## src/rtl/mul_unit.sv

```systemverilog
`default_nettype none
// ============================================================================
// Module      : mul_unit
// Description : Iterative shift-add RV32M multiplier (mul/mulh/mulhsu/mulhu),
//               one bit per cycle, start/done handshake, flush abort.
//               Optional early termination: define MUL_EARLY_OUT_EN.
// Revision    : 1.0 - initial release
// ============================================================================
module mul_unit #(
    parameter int XLEN  = 32,
    parameter int CNT_W = $clog2(XLEN) + 1
) (
    input  logic            clk,
    input  logic            rst_n,
    input  logic            start,
    input  logic [1:0]      mulctl,
    input  logic [XLEN-1:0] op_a,
    input  logic [XLEN-1:0] op_b,
    input  logic            flush,
    output logic            busy,
    output logic            mul_done,
    output logic [XLEN-1:0] result
);

    typedef enum logic [1:0] {
        IDLE = 2'd0,
        RUN  = 2'd1,
        DONE = 2'd2
    } state_t;

    state_t              r_state;
    logic                r_sel_hi;
    logic                r_neg_res;
    logic [2*XLEN-1:0]   r_acc;
    logic [2*XLEN-1:0]   r_mcand;
    logic [XLEN-1:0]     r_mplier;
    logic [CNT_W-1:0]    r_cnt;
    logic [XLEN-1:0]     r_result;

    logic                w_sign_a;
    logic                w_sign_b;
    logic [XLEN-1:0]     w_mag_a;
    logic [XLEN-1:0]     w_mag_b;
    logic [2*XLEN-1:0]   w_acc_sum;
    logic [2*XLEN-1:0]   w_product;
    logic                w_last;
    logic [XLEN-1:0]     w_sel;
    logic                w_done_ok;

    assign w_sign_a  = op_a[XLEN-1] & ((mulctl == 2'b01) | (mulctl == 2'b10));
    assign w_sign_b  = op_b[XLEN-1] & (mulctl == 2'b01);
    assign w_mag_a   = w_sign_a ? (~op_a + 1'b1) : op_a;
    assign w_mag_b   = w_sign_b ? (~op_b + 1'b1) : op_b;
    assign w_acc_sum = r_acc + (r_mplier[0] ? r_mcand : '0);
    assign w_product = r_neg_res ? (~w_acc_sum + 1'b1) : w_acc_sum;

`ifdef MUL_EARLY_OUT_EN
    // No set bits left above the current one: this add is the final one.
    assign w_last = (r_cnt == CNT_W'(XLEN-1)) || (r_mplier[XLEN-1:1] == '0);
`else
    assign w_last = (r_cnt == CNT_W'(XLEN-1));
`endif

    assign w_sel     = r_sel_hi ? r_acc[2*XLEN-1:XLEN] : r_acc[XLEN-1:0];
    assign w_done_ok = (r_state == DONE) && !flush;

    // The sign-corrected product is already in r_acc during DONE, so the
    // selected half is visible in the done cycle and latched for holding.
    assign busy     = (r_state == RUN);
    assign mul_done = w_done_ok;
    assign result   = w_done_ok ? w_sel : r_result;

    always_ff @(posedge clk or negedge rst_n) begin
        if (!rst_n) begin
            r_state   <= IDLE;
            r_sel_hi  <= 1'b0;
            r_neg_res <= 1'b0;
            r_acc     <= '0;
            r_mcand   <= '0;
            r_mplier  <= '0;
            r_cnt     <= '0;
            r_result  <= '0;
        end else begin
            case (r_state)
                IDLE: begin
                    if (start && !flush) begin
                        r_sel_hi  <= (mulctl != 2'b00);
                        r_neg_res <= w_sign_a ^ w_sign_b;
                        r_acc     <= '0;
                        r_mcand   <= {{XLEN{1'b0}}, w_mag_a};
                        r_mplier  <= w_mag_b;
                        r_cnt     <= '0;
                        r_state   <= RUN;
                    end
                end
                RUN: begin
                    if (flush) begin
                        r_state <= IDLE;
                    end else begin
                        r_acc    <= w_last ? w_product : w_acc_sum;
                        r_mcand  <= r_mcand << 1;
                        r_mplier <= r_mplier >> 1;
                        r_cnt    <= r_cnt + 1'b1;
                        if (w_last) begin
                            r_state <= DONE;
                        end
                    end
                end
                DONE: begin
                    if (!flush) begin
                        r_result <= w_sel;
                    end
                    r_state <= IDLE;
                end
                default: r_state <= IDLE;
            endcase
        end
    end

endmodule
`default_nettype wire

```

## config.mk

```make
export PLATFORM = asap7
export DESIGN_NAME = mul_unit
export DESIGN_NICKNAME = d
export VERILOG_FILES = /design/src/rtl/mul_unit.sv
export SDC_FILE = /design/constraint.sdc
export NUM_CORES = 1
export LEC_CHECK = 0
export BUFFER_PORTS_ARGS = -buffer_cell BUFx4_ASAP7_75t_R
export CAP_MARGIN = 25
export CORE_ASPECT_RATIO = 1.5
export CORE_MARGIN = 0.75
export CORE_UTILIZATION = 58
export CORNER = BC
export CTS_CLUSTER_DIAMETER = 15
export DETAILED_ROUTE_END_ITERATION = 8
export MAX_ROUTING_LAYER = M5
export PLACE_DENSITY = 0.89
export SKIP_LAST_GASP = 1
export SLEW_MARGIN = 30
export SYNTH_ARGS = -nofsm -noshare
export SYNTH_HDL_FRONTEND = slang
export SYNTH_SLANG_ARGS = --single-unit
```

## constraint.sdc

```tcl
# times in ps, capacitances in fF
create_clock -name clk -period 850 [get_ports clk]
set_clock_uncertainty 10 [all_clocks]
set_input_delay 127.5 -clock clk [delete_from_list [all_inputs] [get_ports clk]]
set_output_delay 127.5 -clock clk [all_outputs]
set_load 0.5 [all_outputs]
```

==> flow_metrics.env <==
export IMPL_insertion_delay_ps=67
export IMPL_async_reset_ff_frac=1.000
export IMPL_hold_end="r_mplier[24]"
export IMPL_r2r_start="r_mplier[0]"
export IMPL_hold_viol_final=0
export IMPL_ios=104
export IMPL_hp_start="r_mplier[24]"
export IMPL_synth_area_um2=335.1
export IMPL_fp_dieW_um=21.13
export IMPL_ys_seq_elements=202
export IMPL_setup_violations=0
export IMPL_cts_buffers=13
export IMPL_yosysWarnings=1
export IMPL_reg2reg_depth=16
export IMPL_crit_required_ps=888
export IMPL_synthCells=2662
export IMPL_dp_cells=2969
export IMPL_grt_pass1_wl_mm=13.60
export IMPL_tightest_slew_ps=239.0
export IMPL_grt_ovfl_total=0
export IMPL_antennaDiodeCount=0
export IMPL_synth_most_common_cell="INVx1"
export IMPL_dr_total_vias=27851
export IMPL_drv_slew=0
export IMPL_post_route_period_util=0.7410
export IMPL_synth_ff_type="DFFASRHQNx1"
export IMPL_drt_initial_drc_count=890
export IMPL_grt_pass1_vias=24653
export IMPL_dp_slack_ps=240.6
export IMPL_rsz0062_at_grt="false"
export IMPL_cts_tree="done"
export IMPL_dpl_cell_area_um2=345.2
export IMPL_grt_start_max_net_pins=126
export IMPL_cp_data_arrival_time_ps=668
export IMPL_design_area_um2=351.9
export IMPL_wl_m3_mm=5.094
export IMPL_cts_setup_buffers=0
export IMPL_outcome="completed"
export IMPL_synth_top_cell_area_share=0.2285
export IMPL_initial_core_util=0.5863
export IMPL_cts_hold_buf=0
export IMPL_drv_cap=0
export IMPL_critPathLaunchType="flop"
export IMPL_io_buffers=103
export IMPL_ys_types=45
export IMPL_finalSetupTns_ps=0
export IMPL_die_h_um=30.94
export IMPL_cts_root_buf="BUFx8"
export IMPL_cts_resized=0
export IMPL_dp_hpwl_mm=7.182
export IMPL_grt_use_total=0.2099
export IMPL_row_count=108
export IMPL_whs_ps=29.43
export IMPL_reg2reg_slack_ps=220
export IMPL_final_cells=2997
export IMPL_dieArea_um2=653.6
export IMPL_first_pass_iters=6
export IMPL_path_class="flop to flop"
export IMPL_min_path_cells=1
export IMPL_wl_m4_um=957
export IMPL_fin_ws_ps=220.2
export IMPL_core_area_um2=571.6
export IMPL_vias_per_cell=9.293
export IMPL_synthTopCellsByCount="INVx1, AO21x1, BUFx2"
export IMPL_syn_to_final_growth_pct=4.995
export IMPL_end_kind="flop"
export IMPL_relSlewSlack=0.2532
export IMPL_synth_top_area_cell="DFFASRHQNx1"
export IMPL_clk_transition_reported_paths_ps=14
export IMPL_cts_sinks=202
export IMPL_powerDensity_mw_per_mm2=5472
export IMPL_wl_m2_mm=2.370
export IMPL_final_nets=2846
export IMPL_synth_area_leaders="DFFASRHQNx1, XNOR2x2, AO21x1"
export IMPL_fmax_mhz=1588
export IMPL_r2r_end="r_acc[47]"
export IMPL_drc=0
export IMPL_crit_fanout=39
export IMPL_antenna_left=0
export IMPL_power_leakage_uw=0.2227
export IMPL_cts_path_max_buffers=3
export IMPL_min_period_ps=629.8
export IMPL_routed_wl_mm=9.193
export IMPL_drive_above_1_share=0.3495
export IMPL_syn_avg_cell_area_um2=0.1259
export IMPL_peakVddDrop_mv=2.139
export IMPL_place_congestion=0.7698
export IMPL_min_path_type="flop to flop"
export IMPL_ys_seq_area_frac=0.2285
export IMPL_wire_per_inst_um=3.067
export IMPL_htreeDepth=1
metal layers:
layer	share of wire	GRT usage	vias up
M1	-	-	9735
M7	0	-	-
M5	0.084	0.08268	0
M2	0.26	0.2915	15108
M3	0.55	0.3856	2575
M4	0.10	0.01686	433
M6	0	-	0
logic make-up (layout without fill, tap and decap cells):
family          count (synthesis)  in the layout  share of synthesized area
simple gates                  893            893                     0.2535
other cells                     1            202                  0.0001305
fa+ha+maj                      47             47                    0.01862
buf+inv                       453            371                    0.08066
flops                         202            202                     0.2285
xor+xnor                      251            251                     0.1203
compound gates                815            815                     0.2983
placed cells by master (no fill, tap or decap), types with 28 or more instances in the layout:
| cell | n |
|---|---|
| MAJx2 | 46 |
| XOR2x2 | 56 |
| OR2x2 | 141 |
| INVx1 | 223 |
| NOR2x1 | 91 |
| AND3x1 | 65 |
| AO33x2 | 28 |
| AND2x2 | 52 |
| OR3x1 | 186 |
| TIEHIx1 | 202 |
| XNOR2x2 | 191 |
| AO21x1 | 220 |
| BUFx4 | 103 |
| NAND2x1 | 107 |
| OA21x2 | 99 |
| AO32x1 | 75 |
| AO211x2 | 35 |
| OA211x2 | 121 |
| OR4x1 | 110 |
| AND4x1 | 38 |
| DFFASRHQNx1 | 202 |
| OR5x1 | 55 |
| OAI21x1 | 33 |
| AOI21x1 | 73 |
| OAI22x1 | 30 |
registers in the layout, summed over array words and instances (netlist names):
signal	flops
r_mcand	64
r_state	2
r_cnt	6
r_result	32
r_sel_hi	1
r_acc	64
r_mplier	32
r_neg_res	1
critical path, cell delays in order (launching register included):
cell and delay [ps]:
DFFASRHQNx1 49, BUFx3 40, NOR2x1 27, FAx1 40, XNOR2x2 33, XNOR2x1 18, OR3x1 29, OR4x1 37
AO221x1 30, OR5x1 46, OR5x1 44, OR5x1 41, OR5x1 47, OA21x2 35, AO21x1 22, XOR2x2 25
AO32x1 19
layout make-up:
type,count,area [um^2]
Multi-Input combinational cell,2006,231.5
Fill cell,2682,219.7
Sequential cell,202,76.57
Timing Repair Buffer,126,13.81
Inverter,224,9.812
Tie cell,202,8.835
Tap cell,216,6.299
Clock buffer,17,4.345
Clock inverter,4,0.6561
through the flow:
step                        util  power [uW]
final                     0.6156        1925
after CTS                 0.6127        1895
after detailed placement  0.6039        1614
after floorplan                -        1499
after global placement    0.6039        1595
after global routing      0.6156        1964
how the worst max path moves through the flow:
stage	start	end	slack, ps
final	r_mplier[0]	r_acc[47]	220
after global routing	r_mplier[0]	r_acc[47]	215
after CTS	r_mplier[0]	r_acc[47]	232
after detailed placement	r_mplier[0]	r_acc[47]	241
after global placement	r_mplier[0]	r_acc[51]	252
after floorplan	r_mplier[0]	r_acc[47]	148
where the power goes:
part	switching [uW]	total [uW]	internal (uW)
Clock	138	285	146
Sequential	151	500	349
Combinational	582	1140	559
Total	871	1930	1050
Power figures use the tool's default switching activity.
